This run uses the ASAP7 PDK with modified .lib files. The gates' delay, capacitance and power values were changed, so the results differ from those of the original ASAP7. The other PDK files (.lef, .gds, wire RC) are unchanged.

`src/rtl/axi_write_arbiter.sv`:
```
// Two-master AXI write arbiter (CPU, bootloader) onto one interconnect port.
// One full AW/W/B transaction is owned at a time; round-robin on ties, boot-only in boot_mode.
module axi_write_arbiter #(
    parameter int ADDR_W = 32,
    parameter int DATA_W = 32
) (
    input  logic                clk,
    input  logic                rst_n,
    input  logic                boot_mode,

    input  logic [ADDR_W-1:0]   cpu_awaddr,
    input  logic                cpu_awvalid,
    output logic                cpu_awready,
    input  logic [DATA_W-1:0]   cpu_wdata,
    input  logic [DATA_W/8-1:0] cpu_wstrb,
    input  logic                cpu_wvalid,
    output logic                cpu_wready,
    output logic [1:0]          cpu_bresp,
    output logic                cpu_bvalid,
    input  logic                cpu_bready,

    input  logic [ADDR_W-1:0]   boot_awaddr,
    input  logic                boot_awvalid,
    output logic                boot_awready,
    input  logic [DATA_W-1:0]   boot_wdata,
    input  logic [DATA_W/8-1:0] boot_wstrb,
    input  logic                boot_wvalid,
    output logic                boot_wready,
    output logic [1:0]          boot_bresp,
    output logic                boot_bvalid,
    input  logic                boot_bready,

    output logic [ADDR_W-1:0]   m_awaddr,
    output logic                m_awvalid,
    input  logic                m_awready,
    output logic [DATA_W-1:0]   m_wdata,
    output logic [DATA_W/8-1:0] m_wstrb,
    output logic                m_wvalid,
    input  logic                m_wready,
    input  logic [1:0]          m_bresp,
    input  logic                m_bvalid,
    output logic                m_bready,

    output logic [1:0]          grant,
    output logic                busy
);

    localparam logic [1:0] IDLE = 2'd0;
    localparam logic [1:0] ADDR = 2'd1;
    localparam logic [1:0] RESP = 2'd2;

    logic [1:0] state;
    logic       aw_done, w_done;
    logic       last_boot;

    logic sel_boot, in_addr, in_resp;
    logic cpu_req, boot_req, win_cpu, win_boot;
    logic aw_hs, w_hs, b_hs;

    assign sel_boot = grant[1];
    assign in_addr  = (state == ADDR);
    assign in_resp  = (state == RESP);
    assign busy     = (state != IDLE);

    // boot_mode masks the CPU out of arbitration only; it never touches a granted transaction
    assign cpu_req  = cpu_awvalid && !boot_mode;
    assign boot_req = boot_awvalid;
    assign win_cpu  = cpu_req && (!boot_req || last_boot);
    assign win_boot = boot_req && (!cpu_req || !last_boot);

    // Datapath selects by the grant register; grant=00 falls through to the CPU side
    assign m_awaddr  = sel_boot ? boot_awaddr : cpu_awaddr;
    assign m_wdata   = sel_boot ? boot_wdata  : cpu_wdata;
    assign m_wstrb   = sel_boot ? boot_wstrb  : cpu_wstrb;
    assign m_awvalid = in_addr && !aw_done && (sel_boot ? boot_awvalid : cpu_awvalid);
    assign m_wvalid  = in_addr && !w_done  && (sel_boot ? boot_wvalid  : cpu_wvalid);
    assign m_bready  = in_resp && (sel_boot ? boot_bready : cpu_bready);

    assign cpu_awready  = in_addr && grant[0] && !aw_done && m_awready;
    assign cpu_wready   = in_addr && grant[0] && !w_done  && m_wready;
    assign boot_awready = in_addr && grant[1] && !aw_done && m_awready;
    assign boot_wready  = in_addr && grant[1] && !w_done  && m_wready;

    assign cpu_bvalid  = in_resp && grant[0] && m_bvalid;
    assign boot_bvalid = in_resp && grant[1] && m_bvalid;
    assign cpu_bresp   = grant[0] ? m_bresp : 2'b00;
    assign boot_bresp  = grant[1] ? m_bresp : 2'b00;

    assign aw_hs = m_awvalid && m_awready;
    assign w_hs  = m_wvalid && m_wready;
    assign b_hs  = m_bvalid && m_bready;

    always_ff @(posedge clk) begin
        if (!rst_n) begin
            state     <= IDLE;
            grant     <= 2'b00;
            aw_done   <= 1'b0;
            w_done    <= 1'b0;
            last_boot <= 1'b1;
        end else begin
            case (state)
                IDLE: begin
                    if (win_cpu || win_boot) begin
                        grant <= {win_boot, win_cpu};
                        state <= ADDR;
                    end
                end
                ADDR: begin
                    if (aw_hs) aw_done <= 1'b1;
                    if (w_hs)  w_done  <= 1'b1;
                    if ((aw_done || aw_hs) && (w_done || w_hs)) state <= RESP;
                end
                RESP: begin
                    // Back to IDLE only; re-arbitration waits for the next cycle
                    if (b_hs) begin
                        state     <= IDLE;
                        grant     <= 2'b00;
                        aw_done   <= 1'b0;
                        w_done    <= 1'b0;
                        last_boot <= grant[1];
                    end
                end
                default: state <= IDLE;
            endcase
        end
    end

endmodule

```
`config.mk`:
```
export PLATFORM = asap7
export DESIGN_NAME = axi_write_arbiter
export DESIGN_NICKNAME = d
export VERILOG_FILES = /design/src/rtl/axi_write_arbiter.sv
export SDC_FILE = /design/constraint.sdc
export NUM_CORES = 1
export LEC_CHECK = 0
export ABC_AREA = 1
export ABC_CLOCK_PERIOD_IN_PS = 370
export BUFFER_PORTS_ARGS = -buffer_cell BUFx2_ASAP7_75t_R
export CORE_MARGIN = 1.5
export CORE_UTILIZATION = 38
export CORNER = TC
export DETAILED_ROUTE_END_ITERATION = 7
export PLACE_DENSITY = 0.85
export SLEW_MARGIN = 10
export SYNTH_ARGS = -nofsm -noshare
export SYNTH_HDL_FRONTEND = slang
export SYNTH_SLANG_ARGS = --single-unit
export TC_NLDM_LIB_FILES = /design/modified/asap7sc7p5t_AO_RVT_TT_nldm_211120.lib /design/modified/asap7sc7p5t_INVBUF_RVT_TT_nldm_220122.lib /design/modified/asap7sc7p5t_OA_RVT_TT_nldm_211120.lib /design/modified/asap7sc7p5t_SIMPLE_RVT_TT_nldm_211120.lib /design/modified/asap7sc7p5t_SEQ_RVT_TT_nldm_220123.lib
```
`constraint.sdc`:
```
# times in ps, capacitances in fF
create_clock -name clk -period 370 [get_ports clk]
set_clock_uncertainty 10 [all_clocks]
set_input_delay 18.5 -clock clk [delete_from_list [all_inputs] [get_ports clk]]
set_output_delay 18.5 -clock clk [all_outputs]
set_load 0.5 [all_outputs]
```
`asap7_excerpts/config.mk`:
```
# From asap7/config.mk (excerpt)
# The design's config.mk overrides what is set with ?=.
export DONT_USE_CELLS          = *x1p*_ASAP7* *xp*_ASAP7*
export DONT_USE_CELLS          += SDF* ICG*
export IO_PLACER_H             ?= M4
export IO_PLACER_V             ?= M5
export PLACE_DENSITY ?= 0.60
export MIN_ROUTING_LAYER       ?= M2
export MIN_CLK_ROUTING_LAYER   ?= M4
export MAX_ROUTING_LAYER       ?= M7
```
`asap7_excerpts/tech.lef`:
```
# From asap7/lef/asap7_tech_1x_201209.lef (excerpt)
LAYER M2
  TYPE ROUTING ;
  DIRECTION HORIZONTAL ;
  WIDTH 0.018 ;
  PITCH 0.045 0.036 ;
END M2
LAYER M3
  TYPE ROUTING ;
  DIRECTION VERTICAL ;
  PITCH 0.036 ;
  WIDTH 0.018 ;
END M3
LAYER M4
  TYPE ROUTING ;
  DIRECTION HORIZONTAL ;
  PITCH 0.048 ;
  WIDTH 0.024 ;
END M4
LAYER M5
  TYPE ROUTING ;
  DIRECTION VERTICAL ;
  PITCH 0.048 ;
  WIDTH 0.024 ;
END M5
LAYER M6
  TYPE ROUTING ;
  DIRECTION HORIZONTAL ;
  PITCH 0.064 ;
  WIDTH 0.032 ;
END M6
LAYER M7
  TYPE ROUTING ;
  DIRECTION VERTICAL ;
  PITCH 0.064 ;
  WIDTH 0.032 ;
  TYPE ROUTING ;
  DIRECTION VERTICAL ;
END M7
# From asap7/lef/asap7sc7p5t_28_R_1x_220121a.lef (excerpt)
SITE asap7sc7p5t
  CLASS CORE ;
  SIZE 0.054 BY 0.270 ;
END asap7sc7p5t
```
`asap7_excerpts/setRC.tcl`:
```
# From asap7/setRC.tcl (excerpt)
# kohm/um and fF/um, for estimates until the routed wires are extracted.
set_layer_rc -layer M2 -resistance 4.62311E-02 -capacitance 1.84542E-01
set_layer_rc -layer M3 -resistance 3.63251E-02 -capacitance 1.53955E-01
set_layer_rc -layer M4 -resistance 2.03083E-02 -capacitance 1.89434E-01
set_layer_rc -layer M5 -resistance 1.93005E-02 -capacitance 1.71593E-01
set_layer_rc -layer M6 -resistance 1.18619E-02 -capacitance 1.76146E-01
set_layer_rc -layer M7 -resistance 1.25311E-02 -capacitance 1.47030E-01
set_wire_rc -signal -resistance 3.23151E-02 -capacitance 1.73323E-01
set_wire_rc -clock -resistance 5.13971E-02 -capacitance 1.44549E-01
```
`asap7_excerpts/modified/cells.lib`:
```
/* modified .lib (not the original values) */
/* Excerpt of the modified library that the flow read. It holds, for a selection of cell families,
   the type with the most total area after synthesis of run 1. It also covers part of the worst
   setup path after layout of run 1. Some of that path's arcs have their delay table, with only the
   index points near the path's slews and loads. Where several tables fit an arc's edges, the
   slowest sets its delay; tables that set no delay on this path are left out. The other tables are
   samples, cut to their first index points. Units and nominal conditions, the same in each file,
   are given once. Everything else is left out. */
/* /design/modified/asap7sc7p5t_AO_RVT_TT_nldm_211120.lib (modified) */
library (asap7sc7p5t_AO_RVT_TT_nldm_211120) {
  delay_model : table_lookup;
  capacitive_load_unit (1,ff);
  leakage_power_unit : "1pW";
  time_unit : "1ps";
  voltage_unit : "1V";
  input_threshold_pct_fall : 50;
  input_threshold_pct_rise : 50;
  nom_voltage : 0.7;
  output_threshold_pct_fall : 50;
  output_threshold_pct_rise : 50;
  slew_lower_threshold_pct_fall : 10;
  slew_lower_threshold_pct_rise : 10;
  slew_upper_threshold_pct_fall : 90;
  slew_upper_threshold_pct_rise : 90;
  lu_table_template (delay_template_7x7_x1) {
    variable_1 : input_net_transition;
    variable_2 : total_output_net_capacitance;
  }
  power_lut_template (power_template_7x7_x1) {
    variable_1 : input_transition_time;
    variable_2 : total_output_net_capacitance;
  }
  cell (AO21x1_ASAP7_75t_R) {
    area : 0.08748;
    leakage_power () {
      value : 128.613;
    }
    pin (Y) {
      direction : output;
      function : "(A1 * A2) + (B)";
      max_capacitance : 46.08;
      timing () {
        related_pin : "B";
        timing_sense : positive_unate;
        timing_type : combinational;
        when : "(!A1 * A2)";
        cell_fall (delay_template_7x7_x1) {
          index_1 ("5, 10");
          index_2 ("0.72, 1.44, 2.88");
          values ( \
            "23.7234, 27.2018, 33.2058", \
            "25.1466, 28.6253, 34.6257" \
          );
        }
      }
      internal_power () {
        related_pin : "B";
        when : "(!A1 * !A2)";
        rise_power (power_template_7x7_x1) {
          index_1 ("5, 10");
          index_2 ("0.72, 1.44, 2.88");
          values ( \
            "0.0909648, 0.0946134, 0.0976005", \
            "0.0872208, 0.0906633, 0.0937602" \
          );
        }
      }
    }
    pin (A1) {
      direction : input;
      capacitance : 0.606067;
      rise_capacitance : 0.606067;
      fall_capacitance : 0.596752;
    }
    pin (A2) {
      direction : input;
      capacitance : 0.621322;
      rise_capacitance : 0.621322;
      fall_capacitance : 0.620875;
    }
    pin (B) {
      direction : input;
      capacitance : 0.622103;
      rise_capacitance : 0.615316;
      fall_capacitance : 0.622103;
    }
  }
}
/* /design/modified/asap7sc7p5t_INVBUF_RVT_TT_nldm_220122.lib (modified) */
library (asap7sc7p5t_INVBUF_RVT_TT_nldm_211120) {
  lu_table_template (delay_template_7x7_x1) {
    variable_1 : input_net_transition;
    variable_2 : total_output_net_capacitance;
  }
  cell (BUFx12f_ASAP7_75t_R) {
    area : 0.26244;
    leakage_power () {
      value : 622.094;
    }
    pin (Y) {
      direction : output;
      function : "A";
      max_capacitance : 368.64;
    }
    pin (A) {
      direction : input;
      capacitance : 1.8743;
      rise_capacitance : 1.8743;
      fall_capacitance : 1.87313;
    }
  }
  cell (BUFx2_ASAP7_75t_R) {
    area : 0.0729;
    pin (Y) {
      direction : output;
      function : "A";
      max_capacitance : 92.16;
      timing () {
        related_pin : "A";
        timing_sense : positive_unate;
        timing_type : combinational;
        cell_fall (delay_template_7x7_x1) {
          index_1 ("5, 10, 20, 40");
          index_2 ("1.44, 2.88");
          values ( \
            "22.7169, 26.4668", \
            "24.7898, 28.5664", \
            "29.3162, 32.9875", \
            "37.2337, 41.1086" \
          );
        }
      }
    }
    pin (A) {
      direction : input;
      capacitance : 0.427423;
      rise_capacitance : 0.427423;
      fall_capacitance : 0.427384;
    }
  }
  cell (BUFx3_ASAP7_75t_R) {
    area : 0.08748;
    pin (Y) {
      direction : output;
      function : "A";
      max_capacitance : 92.16;
      timing () {
        related_pin : "A";
        timing_sense : positive_unate;
        timing_type : combinational;
        cell_fall (delay_template_7x7_x1) {
          index_1 ("20, 40, 80");
          index_2 ("11.52, 23.04");
          values ( \
            "42.4056, 58.009", \
            "50.5718, 66.0281", \
            "61.8931, 77.5011" \
          );
        }
      }
    }
    pin (A) {
      direction : input;
      capacitance : 0.503672;
      rise_capacitance : 0.503672;
      fall_capacitance : 0.503653;
    }
  }
  cell (INVx1_ASAP7_75t_R) {
    area : 0.04374;
    leakage_power () {
      value : 71.1107;
    }
    pin (Y) {
      direction : output;
      function : "!A";
      max_capacitance : 46.08;
      timing () {
        related_pin : "A";
        timing_sense : negative_unate;
        timing_type : combinational;
        cell_rise (delay_template_7x7_x1) {
          index_1 ("5, 10");
          index_2 ("0.72, 1.44, 2.88");
          values ( \
            "6.69994, 9.54601, 15.1082", \
            "8.43838, 11.2674, 16.7935" \
          );
        }
      }
    }
    pin (A) {
      direction : input;
      capacitance : 0.725316;
      rise_capacitance : 0.725316;
      fall_capacitance : 0.724987;
    }
  }
}
/* /design/modified/asap7sc7p5t_OA_RVT_TT_nldm_211120.lib (modified) */
library (asap7sc7p5t_OA_RVT_TT_nldm_211120) {
  lu_table_template (delay_template_7x7_x1) {
    variable_1 : input_net_transition;
    variable_2 : total_output_net_capacitance;
  }
  cell (OAI21x1_ASAP7_75t_R) {
    area : 0.11664;
    leakage_power () {
      value : 155.494;
    }
    pin (Y) {
      direction : output;
      function : "(!A1 * !A2) + (!B)";
      max_capacitance : 46.08;
      timing () {
        related_pin : "A1";
        timing_sense : negative_unate;
        timing_type : combinational;
        cell_rise (delay_template_7x7_x1) {
          index_1 ("5, 10");
          index_2 ("0.72, 1.44");
          values ( \
            "9.09181, 11.5996", \
            "10.4268, 12.9598" \
          );
        }
      }
    }
    pin (A1) {
      direction : input;
      capacitance : 0.856548;
      rise_capacitance : 0.856548;
      fall_capacitance : 0.844729;
    }
    pin (A2) {
      direction : input;
      capacitance : 0.733423;
      rise_capacitance : 0.733423;
      fall_capacitance : 0.733365;
    }
    pin (B) {
      direction : input;
      capacitance : 0.963031;
      rise_capacitance : 0.961384;
      fall_capacitance : 0.963031;
    }
  }
}
/* /design/modified/asap7sc7p5t_SIMPLE_RVT_TT_nldm_211120.lib (modified) */
library (asap7sc7p5t_SIMPLE_RVT_TT_nldm_211120) {
  lu_table_template (delay_template_7x7_x1) {
    variable_1 : input_net_transition;
    variable_2 : total_output_net_capacitance;
  }
  power_lut_template (power_template_7x7_x1) {
    variable_1 : input_transition_time;
    variable_2 : total_output_net_capacitance;
  }
  cell (AND2x2_ASAP7_75t_R) {
    area : 0.08748;
    leakage_power () {
      value : 178.245;
    }
    pin (Y) {
      direction : output;
      function : "(A * B)";
      max_capacitance : 92.16;
      timing () {
        related_pin : "A";
        timing_sense : positive_unate;
        timing_type : combinational;
        cell_fall (delay_template_7x7_x1) {
          index_1 ("40, 80, 160");
          index_2 ("1.44, 2.88");
          values ( \
            "23.4039, 25.741", \
            "30.667, 33.1765", \
            "40.8979, 43.6755" \
          );
        }
      }
      internal_power () {
        related_pin : "B";
        rise_power (power_template_7x7_x1) {
          index_1 ("5, 10");
          index_2 ("1.44, 2.88, 5.76");
          values ( \
            "0.171595, 0.179364, 0.187318", \
            "0.168281, 0.175964, 0.184101" \
          );
        }
      }
    }
    pin (A) {
      direction : input;
      capacitance : 0.468826;
      rise_capacitance : 0.468826;
      fall_capacitance : 0.456;
    }
    pin (B) {
      direction : input;
      capacitance : 0.510532;
      rise_capacitance : 0.510244;
      fall_capacitance : 0.510532;
    }
  }
  cell (NAND2x1_ASAP7_75t_R) {
    area : 0.08748;
    leakage_power () {
      value : 63.8648;
    }
    pin (Y) {
      direction : output;
      function : "(!A) + (!B)";
      max_capacitance : 46.08;
      timing () {
        related_pin : "A";
        timing_sense : negative_unate;
        timing_type : combinational;
        cell_rise (delay_template_7x7_x1) {
          index_1 ("5, 10, 20");
          index_2 ("0.72, 1.44, 2.88");
          values ( \
            "8.92431, 11.4735, 16.4456", \
            "10.3995, 13.0324, 17.9879", \
            "13.5456, 16.1289, 21.1458" \
          );
        }
      }
    }
    pin (A) {
      direction : input;
      capacitance : 0.792146;
      rise_capacitance : 0.792146;
      fall_capacitance : 0.763177;
    }
    pin (B) {
      direction : input;
      capacitance : 0.792265;
      rise_capacitance : 0.791074;
      fall_capacitance : 0.792265;
    }
  }
  cell (NOR2x2_ASAP7_75t_R) {
    area : 0.1458;
    leakage_power () {
      value : 188.745;
    }
    pin (Y) {
      direction : output;
      function : "(!A * !B)";
      max_capacitance : 92.16;
      timing () {
        related_pin : "A";
        timing_sense : negative_unate;
        timing_type : combinational;
        cell_rise (delay_template_7x7_x1) {
          index_1 ("5, 10");
          index_2 ("1.44, 2.88");
          values ( \
            "10.8384, 14.1626", \
            "12.5717, 15.9174" \
          );
        }
      }
    }
    pin (A) {
      direction : input;
      capacitance : 2.02733;
      rise_capacitance : 1.95577;
      fall_capacitance : 2.02733;
    }
    pin (B) {
      direction : input;
      capacitance : 2.15337;
      rise_capacitance : 2.15337;
      fall_capacitance : 2.1457;
    }
  }
  cell (OR3x1_ASAP7_75t_R) {
    area : 0.08748;
    leakage_power () {
      value : 134.35;
    }
    pin (Y) {
      direction : output;
      function : "(A) + (B) + (C)";
      max_capacitance : 46.08;
      timing () {
        related_pin : "A";
        timing_sense : positive_unate;
        timing_type : combinational;
        cell_rise (delay_template_7x7_x1) {
          index_1 ("5, 10");
          index_2 ("0.72, 1.44, 2.88");
          values ( \
            "16.2317, 19.9653, 27.0605", \
            "18.2761, 22.0026, 29.109" \
          );
        }
      }
    }
    pin (A) {
      direction : input;
      capacitance : 0.615169;
      rise_capacitance : 0.615169;
      fall_capacitance : 0.612988;
    }
    pin (B) {
      direction : input;
      capacitance : 0.575184;
      rise_capacitance : 0.563413;
      fall_capacitance : 0.575184;
    }
    pin (C) {
      direction : input;
      capacitance : 0.575482;
      rise_capacitance : 0.562612;
      fall_capacitance : 0.575482;
    }
  }
}
/* /design/modified/asap7sc7p5t_SEQ_RVT_TT_nldm_220123.lib (modified) */
library (asap7sc7p5t_SEQ_RVT_TT_nldm_220123) {
  lu_table_template (delay_template_7x7) {
    variable_1 : input_net_transition;
    variable_2 : total_output_net_capacitance;
  }
  power_lut_template (passive_power_template_7x1) {
    variable_1 : input_transition_time;
  }
  cell (DFFHQNx1_ASAP7_75t_R) {
    area : 0.2916;
    leakage_power () {
      value : 222.845;
    }
    pin (QN) {
      direction : output;
      function : "IQN";
      max_capacitance : 46.08;
      timing () {
        related_pin : "CLK";
        timing_sense : non_unate;
        timing_type : rising_edge;
        cell_fall (delay_template_7x7) {
          index_1 ("5, 10, 20, 40");
          index_2 ("2.88, 5.76");
          values ( \
            "48.3348, 58.5244", \
            "49.7601, 59.95", \
            "52.4425, 62.635", \
            "57.0573, 67.2515" \
          );
        }
      }
    }
    pin (CLK) {
      direction : input;
      capacitance : 0.536452;
      rise_capacitance : 0.536148;
      fall_capacitance : 0.536452;
      internal_power () {
        when : "(!D * !QN)";
        fall_power (passive_power_template_7x1) {
          index_1 ("5, 10, 20");
          values ( \
            "0.510715, 0.50766, 0.50241" \
          );
        }
      }
    }
    pin (D) {
      direction : input;
      capacitance : 0.631469;
      rise_capacitance : 0.631469;
      fall_capacitance : 0.627948;
    }
    ff (IQN,IQNN) {
      clocked_on : "CLK";
      next_state : "!D";
    }
  }
}
```
The following results are with the modified .lib, not the original.
Yosys cells after proc, flatten, opt, wreduce, memory -nomap -nowiden
Index checks and enable logic that the tools add are counted.
{"block": "op_classes", "shift": 0, "add_sub_neg": 0, "magnitude_cmp": 0, "reduce_logical": 46, "n_mux": 19, "multipliers": 0, "n_eq_ne": 7, "n_bitwise": 0, "div_mod_pow": 0}
{"op": "$mux W32", "n": 2}
{"op": "$logic_and A1 B1 Y1", "n": 26}
{"op": "$mux W2", "n": 6}
{"op": "$reduce_and A3 Y1", "n": 4}
{"op": "$ne A2 B1 Y1 const B", "n": 4}
{"op": "$logic_not A1 Y1", "n": 6}
{"op": "$mux W1", "n": 6}
{"op": "$pmux W2 S3", "n": 1}
{"op": "$reduce_bool A2 Y1", "n": 3}
{"op": "$logic_or A1 B1 Y1", "n": 5}
{"op": "$mux W4", "n": 1}
{"op": "$pmux W1 S2", "n": 2}
{"op": "$pmux W2 S2", "n": 1}
{"op": "$eq A2 B1 Y1 const B", "n": 1}
{"op": "$eq A2 B2 Y1 const B", "n": 1}
{"op": "$logic_not A2 Y1", "n": 1}
{"op": "$ne A2 B2 Y1 const B", "n": 1}
{"op": "$reduce_and A2 Y1", "n": 1}
{"block": "word_totals", "latchBits": 0, "regBits": 7, "mem_bits_rw": 0, "rom_bits": 0, "n_memories": 0, "input_bits": 150}

Logic depth before layout (Yosys ltp)
Gate-level depths: netlist of run 1.
{"block": "logic_depth", "ltp_word": 8, "mapped_depth": 8, "ltp_nobuf": 7}

Least setup slack after synthesis of run 1
No wires, ideal clock.
{"block": "synth_path", "path_kind": "reg2out", "from": "reg grant[1]", "to": "out m_wdata[19]", "required_ps": 341.5, "path_slack_ps": 179.9, "n_path_buf": 3, "t_arrival_ps": 161.6, "path_stages_with_launch": 6, "path_cell_list": "DFFHQNx1 > BUFx12f > INVx6 > BUFx12f > BUFx6f > AO21x2"}
{"block": "synth_between", "elab_chain_len": 1}
{"item": "start, declared", "line_no": "44", "rtl": "output logic [1:0] grant,"}
{"item": "start signal, assigned", "line_no": "104", "rtl": "grant <= {win_boot, win_cpu};"}
{"item": "$mux W32", "line_no": "73", "rtl": "assign m_wdata = sel_boot ? boot_wdata : cpu_wdata;"}
{"item": "end, declared", "line_no": "36", "rtl": "output logic [DATA_W-1:0] m_wdata,"}
Every way passes these cells.

Worst setup path in the final report of run 1
{"block": "layout_path", "from": "reg grant[1]", "to": "out m_awaddr[10]"}
{"block": "layout_between", "elab_chain_len": 1}
{"item": "$mux W32", "line_no": "72", "rtl": "assign m_awaddr = sel_boot ? boot_awaddr : cpu_awaddr;"}
{"item": "end, declared", "line_no": "33", "rtl": "output logic [ADDR_W-1:0] m_awaddr,"}
Every way passes these cells.

Cells and area after synthesis of run 1, for the excerpt's cell types
{"cell": "AND2x2", "n": 80, "total_area_um2": 6.998}
{"cell": "AO21x1", "n": 56, "total_area_um2": 4.899}
{"cell": "DFFHQNx1", "n": 7, "total_area_um2": 2.041}
{"cell": "BUFx12f", "n": 6, "total_area_um2": 1.575}
{"cell": "NAND2x1", "n": 15, "total_area_um2": 1.312}
{"cell": "OAI21x1", "n": 7, "total_area_um2": 0.816}
{"cell": "INVx1", "n": 12, "total_area_um2": 0.525}
{"cell": "BUFx2", "n": 7, "total_area_um2": 0.510}
{"cell": "NOR2x2", "n": 1, "total_area_um2": 0.146}
{"cell": "OR3x1", "n": 1, "total_area_um2": 0.087}
{"cell": "other types (14)", "n": 43, "total_area_um2": 4.855}
{"cell": "total", "n": 235, "total_area_um2": 23.765}

Slew, load and delay along the final worst setup path of run 1
Extracted parasitics: loads include the wires, and delays are computed at the effective capacitance, not at the whole load.
{"block": "layout_path_start", "path_kind": "reg2out", "launch_clk_at_ps": 46.1}
{"cell": "DFFHQNx1", "arc": "CLK to QN", "edge_in_out": "rise to fall", "input_wire_delay_ps": 0.0, "in_slew_ps": 18.8, "load_fF": 5.23, "arc_delay_ps": 60.2}
{"cell": "BUFx3", "arc": "A to Y", "edge_in_out": "fall to fall", "input_wire_delay_ps": 0.2, "in_slew_ps": 42.7, "load_fF": 21.18, "arc_delay_ps": 61.4}
{"cell": "AND2x2", "arc": "A to Y", "edge_in_out": "fall to fall", "input_wire_delay_ps": 6.6, "in_slew_ps": 72.7, "load_fF": 0.70, "arc_delay_ps": 28.1}
{"cell": "AO21x1", "arc": "B to Y", "edge_in_out": "fall to fall", "input_wire_delay_ps": 0.1, "in_slew_ps": 7.3, "load_fF": 0.76, "arc_delay_ps": 24.6}
{"cell": "BUFx2", "arc": "A to Y", "edge_in_out": "fall to fall", "input_wire_delay_ps": 0.1, "in_slew_ps": 13.9, "load_fF": 0.77, "arc_delay_ps": 24.8}
{"block": "layout_path_end", "t_arrival_ps": 252.2, "required_ps": 341.5, "path_slack_ps": 89.3}

The following results are with the modified .lib, not the original.
==> run_results.csv, run 1 <==
group,metric,value,unit
detailed_routing,drt-pass1-iter-count,4,
clock_network,htreeDepth,1,
die,boundaryPins,234,
sta,holdWs,2.210,ps
clock_network,cts_buffer_depth,2,
setup_path,worstSetupPathType,"reg -> out",
die,coreArea,59.60,um^2
die,initial_core_util,0.3987,
detailed_routing,vias,3009,
setup_path,critPathMaxFanout,35,
yosys,yosysSeqAreaShare,0.08589,
sta,rsz0062_at_grt,"no",
layout,diodes,0,
detailed_routing,routedWlPerCell,2.107,um
sta,tns,0,ps
setup_path,worstPathRequired,342,ps
place,io_buffers,233,
status,outcome,"finished clean",
worst_hold_path,whs_path_depth,4,
yosys,postSynthCellCount,235,
setup_path,reg2reg_depth,7,
clock_network,cts_resized,0,
power,sequentialPowerShare,0.120,
layout,layout_commonest_cell,"BUFx2",
global_route,grt_pass1_wl,1618,um
sta,fmax,3562,MHz
detailed_routing,drcViolationCount,0,
sta,tightest_slew,119.4,ps
yosys,synth_seq_cells,7,
detailed_routing,vias_per_cell,5.843,
yosys,syn_nets,385,
power,switchingPower,134.7,uW
layout,layout.nets,610,
layout,most-common-layout-cells,"BUFx2, AND2x2, AO21x1",
place,place_inst,509,
power,swShare,0.4270,
detailed_routing,ant_nets,0,
detailed_routing,m3WireLength,426,um
detailed_routing,drt_iter0_drc,102,
clock_network,cts-root-buf,"BUFx2",
setup_path,cp.arrival,252,ps
clock_network,cts_tree,"built",
place,placedInstanceArea,39.89,um^2
global_route,gr-usage-all-layers,0.1062,
worst_hold_path,hold_start,"cpu_awvalid",
yosys,synth_area_per_cell,0.1011,um^2
power,p_leak,0.03280,uW
yosys,ys_types,24,
yosys,synth_area,23.77,um^2
setup_path,reg2reg_to,"state[1]",
sta,final_hold_viol_count,0,
setup_path,startpoint_type,"flop",
worst_hold_path,hp-class,"in -> reg",
clock_network,numCtsBuffers,3,
detailed_routing,wl_m2,354,um
run,drv_cap,0,
die,fp.dieArea,119.0,um^2
sta,period_needed,280.7,ps
worst_hold_path,hold_end,"grant[1]",
power,clockPowerShare,0.059,
place,place.detailed.hpwl,962.7,um
power,power.internal,180.7,uW
place,gp_congestion,0.5758,
sta,relSlewSlack,0.6269,
global_route,grt_pass1_vias,2896,
sta,setup_viol,0,
setup_path,r2r-start,"grant[1]",
detailed_routing,drt-total-wl,1085,um
power,vdd_drop_max,0.002512,V
global_route,grt_max_degree,80,
layout,syn_to_final_growth,69.88,%
setup_path,cp-end-kind,"output port",
die,die_h,10.91,um
clock_network,clk_latency,47,ps
layout,drive_gt1_frac,0.7495,
die,row_count,28,
detailed_routing,m4_wirelength,187,um
die,fp.dieW,10.91,um
sta,fin_crit_sh,0.7588,
global_route,overflow,0,
clock_network,cts_sinks,7,
power,combPwrFrac,0.821,
layout,final_cells,515,
yosys,ys_warn_count,1,
setup_path,r2r_slack,124,ps
power,pwr_density_cell,7814,nW/um^2
layout,postLayoutCellArea,40.37,um^2
sta,slew_viol_final,0,
clock_network,clk_pin_slew_worst_paths,19,ps
metal layers:
metal	up-vias	share of wire	GRT usage
M7	-	0	0
M6	0	0	0
M1	1221	-	-
M4	104	0.17	0.07680
M5	0	0.11	0.06317
M3	306	0.39	0.1871
M2	1378	0.33	0.1979
cell type report:
type / instances / area [um^2]
Sequential cell: 7 / 2.041
Inverter: 15 / 0.7582
Clock buffer: 4 / 0.3353
Multi-Input combinational cell: 196 / 18.30
Tap cell: 56 / 1.633
Fill cell: 357 / 19.23
Timing Repair Buffer: 237 / 17.31
worst max-delay path, cell delays in order, from the launching register on:
cell and delay (ps):
DFFHQNx1 60, BUFx3 61, AND2x2 28, AO21x1 25, BUFx2 25
sequential cells by signal, summed over array words and instances, names as in the netlist:
| signal | flops |
|---|---|
| state | 2 |
| w_done | 1 |
| last_boot | 1 |
| grant | 2 |
| aw_done | 1 |
through the flow:
stage / worst slack [ps] / utilization / power, uW
2_1_floorplan: 179.9 / - / 236.1
3_3_place_gp: 129.3 / 0.6693 / 295.3
3_5_place_dp: 124.8 / 0.6693 / 298.8
4_1_cts: 88.62 / 0.6773 / 318.1
5_1_grt: 77.11 / 0.6773 / 331.5
6_report: 89.26 / 0.6773 / 315.5
cells in the mapped netlist:
library cell,instances,area share
OR3x1,1,0.0037
NOR2x2,1,0.0061
INVx2,2,0.0049
OA21x2,1,0.0043
AND2x2,80,0.29
BUFx6f,4,0.025
BUFx2,7,0.021
OAI21x1,7,0.034
AND2x4,2,0.012
AND3x1,6,0.022
AND3x2,2,0.0086
AND4x1,4,0.017
DFFHQNx1,7,0.086
AO21x2,12,0.052
AOI21x1,2,0.0098
INVx1,12,0.022
AOI211x1,2,0.015
BUFx12f,6,0.066
INVx6,1,0.0049
AO21x1,56,0.21
NOR2x1,1,0.0037
NAND3x1,2,0.013
NAND2x2,2,0.012
NAND2x1,15,0.055
power by group through the flow:
stage               Clock, uW  Combinational, uW  Sequential (uW)
floorplan                   0                202             34.3
global placement            0                257             38.6
detailed placement          0                260             38.7
CTS                      18.7                262             37.8
global route             19.4                274             38.4
finish                   18.6                259             37.9
timing repair:
action,4_1_cts,5_1_grt
hold buffers,2,0
setup buffers,0,0
endpoints found under the hold margin,4,0
cells by family (layout without fill, tap and decap cells):
logic type             after synthesis  in the layout  share of synthesized area
flip-flops                           7              7                    0.08589
AO/OA/AOI/OAI                       80             80                     0.3209
buffers and inverters               32            256                     0.1442
AND/OR/NAND/NOR                    116            116                     0.4491
worst max-delay path by stage:
| stage | from | to | slack [ps] | cells past startpoint |
|---|---|---|---|---|
| after floorplan | grant[1] | m_wdata[19] | 180 | 5 |
| after global placement | grant[1] | state[1] | 129 | 7 |
| after detailed placement | grant[1] | state[1] | 125 | 7 |
| after CTS | grant[1] | m_wdata[19] | 89 | 4 |
| after global routing | grant[1] | m_awaddr[10] | 77 | 4 |
| final | grant[1] | m_awaddr[10] | 89 | 4 |
Power figures use the tool's default switching activity.
==> run 2: changes to the inputs <==
ABC_CLOCK_PERIOD_IN_PS = 237   (was 370)
CORE_UTILIZATION = 32   (was 38)
PLACE_DENSITY = 0.76   (was 0.85)
clock period = 237 ps   (was 370 ps; I/O delays follow)
The following results are with the modified .lib, not the original.
==> run 2 against run 1 <==
Net effect:
- the flow now finishes with violations (negative setup slack)
- design area is 9.1% higher
- sequential power is 55% higher
- register-to-register slack worse by 100 ps
- routed wire length is 12% higher
- sequential share of layout area is 0.39 points lower
- global-route usage is 0.64 points lower
- non-clock buffer count is 21 higher
- die area is 13% higher
- setup slack worse by 100 ps
- clock-buffer cell count stayed put
- sequential cell count stayed put
- core utilization is 6.5 points lower
- critical endpoint is now m_wdata[21]
- largest cell class is now non-clock buffers
==> run_results.csv, run 2 (same netlist as run 1, synthesis figures left out) <==
group,metric,value,unit
status,outcome,"finished with violations",
status,violations,"negative setup slack",
layout,layout.nets,633,
worst_hold_path,hp-class,"in -> reg",
place,gp_congestion,0.5771,
detailed_routing,drt_iter0_drc,62,
setup_path,r2r-start,"grant[1]",
setup_path,cp-startpoint,"grant[1]",
layout,most-common-layout-cells,"BUFx2, AND2x2, AO21x1",
setup_path,r2r_slack,19,ps
clock_network,cts-root-buf,"BUFx2",
sta,rsz0062_at_grt,"yes",
global_route,overflow,0,
die,fp.dieArea,135.0,um^2
place,dpl_worst_slack,4.374,ps
sta,final_hold_viol_count,0,
clock_network,cts_buffer_depth,2,
sta,fmax,4008,MHz
clock_network,cts_tree,"built",
clock_network,clk_pin_slew_worst_paths,18,ps
layout,drive_gt1_frac,0.7635,
detailed_routing,ant_nets,0,
global_route,use_m3,0.1823,
sta,fin_crit_sh,1.053,
power,p_leak,0.03852,uW
power,pwr_density_cell,12480,nW/um^2
setup_path,critPathMaxFanout,14,
clock_network,numCtsBuffers,3,
die,initial_core_util,0.3307,
global_route,gr-usage-all-layers,0.09972,
global_route,m4_usage,0.05348,
setup_path,cp-end-kind,"output port",
clock_network,cts_sinks,7,
die,row_count,31,
layout,postLayoutCellArea,44.03,um^2
layout,layout_commonest_cell,"BUFx2",
die,boundaryPins,234,
detailed_routing,drcViolationCount,0,
die,coreArea,71.86,um^2
die,fp.dieW,11.62,um
clock_network,clk_latency,46,ps
layout,diodes,0,
global_route,busiest_layer,"M2",
layout,reg.largest.list,"grant x2, state x2",
sta,tightest_slew,51.82,ps
global_route,grt_pass1_vias,3110,
sta,setup_viol,75,
detailed_routing,routedWlPerCell,2.228,um
sta,relSlewSlack,0.8381,
place,placedInstanceArea,40.79,um^2
sta,tns,-574.4,ps
detailed_routing,drt-total-wl,1212,um
global_route,grt_pass1_wl,1715,um
worst_hold_path,hold_start,"rst_n",
power,vdd_drop_max,0.003639,V
die,die_h,11.62,um
place,place.detailed.hpwl,1003,um
clock_network,htreeDepth,1,
sta,slew_viol_final,0,
sta,period_needed,249.5,ps
place,io_buffers,233,
setup_path,worstSetupPathType,"reg -> out",
power,total_power,549.6,uW
detailed_routing,vias,3249,
detailed_routing,drt-pass1-iter-count,2,
setup_path,cp.arrival,228,ps
setup_path,startpoint_type,"flop",
global_route,grt_use_m2,0.1963,
run,drv_cap,0,
global_route,grt_max_degree,30,
detailed_routing,vias_per_cell,5.972,
sta,timing.final.ws_setup,-12.52,ps
layout,syn_to_final_growth,85.28,%
sta,holdWs,3.001,ps
setup_path,worstPathRequired,215,ps
run 2: path summary, 6_finish.rpt:
kind                                     to  cells after the start
worst max-delay path            m_wdata[21]                      5
worst max register to register     state[0]                      9
worst min register to register    last_boot                      2
worst min-delay path               state[1]                      3
run 2: timing repair:
action	4_1_cts	5_1_grt
gates cloned	2	3
hold buffers	7	0
setup buffers	4	4
endpoints found under the hold margin	6	0
setup endpoints to repair	72	76
gates resized for setup	19	9
pin swaps	0	0
run 2: stage by stage:
stage | std cells | utilization
2_1_floorplan | 235 | -
3_3_place_gp | 520 | 0.5677
3_5_place_dp | 520 | 0.5677
4_1_cts | 537 | 0.5940
5_1_grt | 544 | 0.6127
6_report | 544 | 0.6127
run 2: final cells by class:
class / count / area [um^2]
timing repair buffer: 258 / 20.60
timing repair inverter: 2 / 0.1750
sequential: 7 / 2.056
fill: 423 / 27.83
inverter: 15 / 0.7582
clock buffer: 4 / 0.3353
tap: 62 / 1.808
multi-input combinational: 196 / 18.30
run 2: power by group:
part / internal [uW] / total, uW / leakage [uW] / switching (uW)
registers: 46.5 / 58.8 / 0.00156 / 12.2
clock network: 15.7 / 28.5 / 0.000272 / 12.8
logic: 261 / 462 / 0.0367 / 201
total: 323 / 550 / 0.0385 / 226
run 2: critical path, cell delays in order, from the launching register on:
cell and delay, ps:
DFFHQNx2 53, BUFx6f 32, BUFx12f 28, AND2x2 16, AO21x2 27, BUFx2 23
run 2: metal layers:
metal  share of wire  wire length, um
M7                 0                0
M6                 0                0
M5              0.12              146
M4              0.16              197
M3              0.40              488
M2              0.31              379
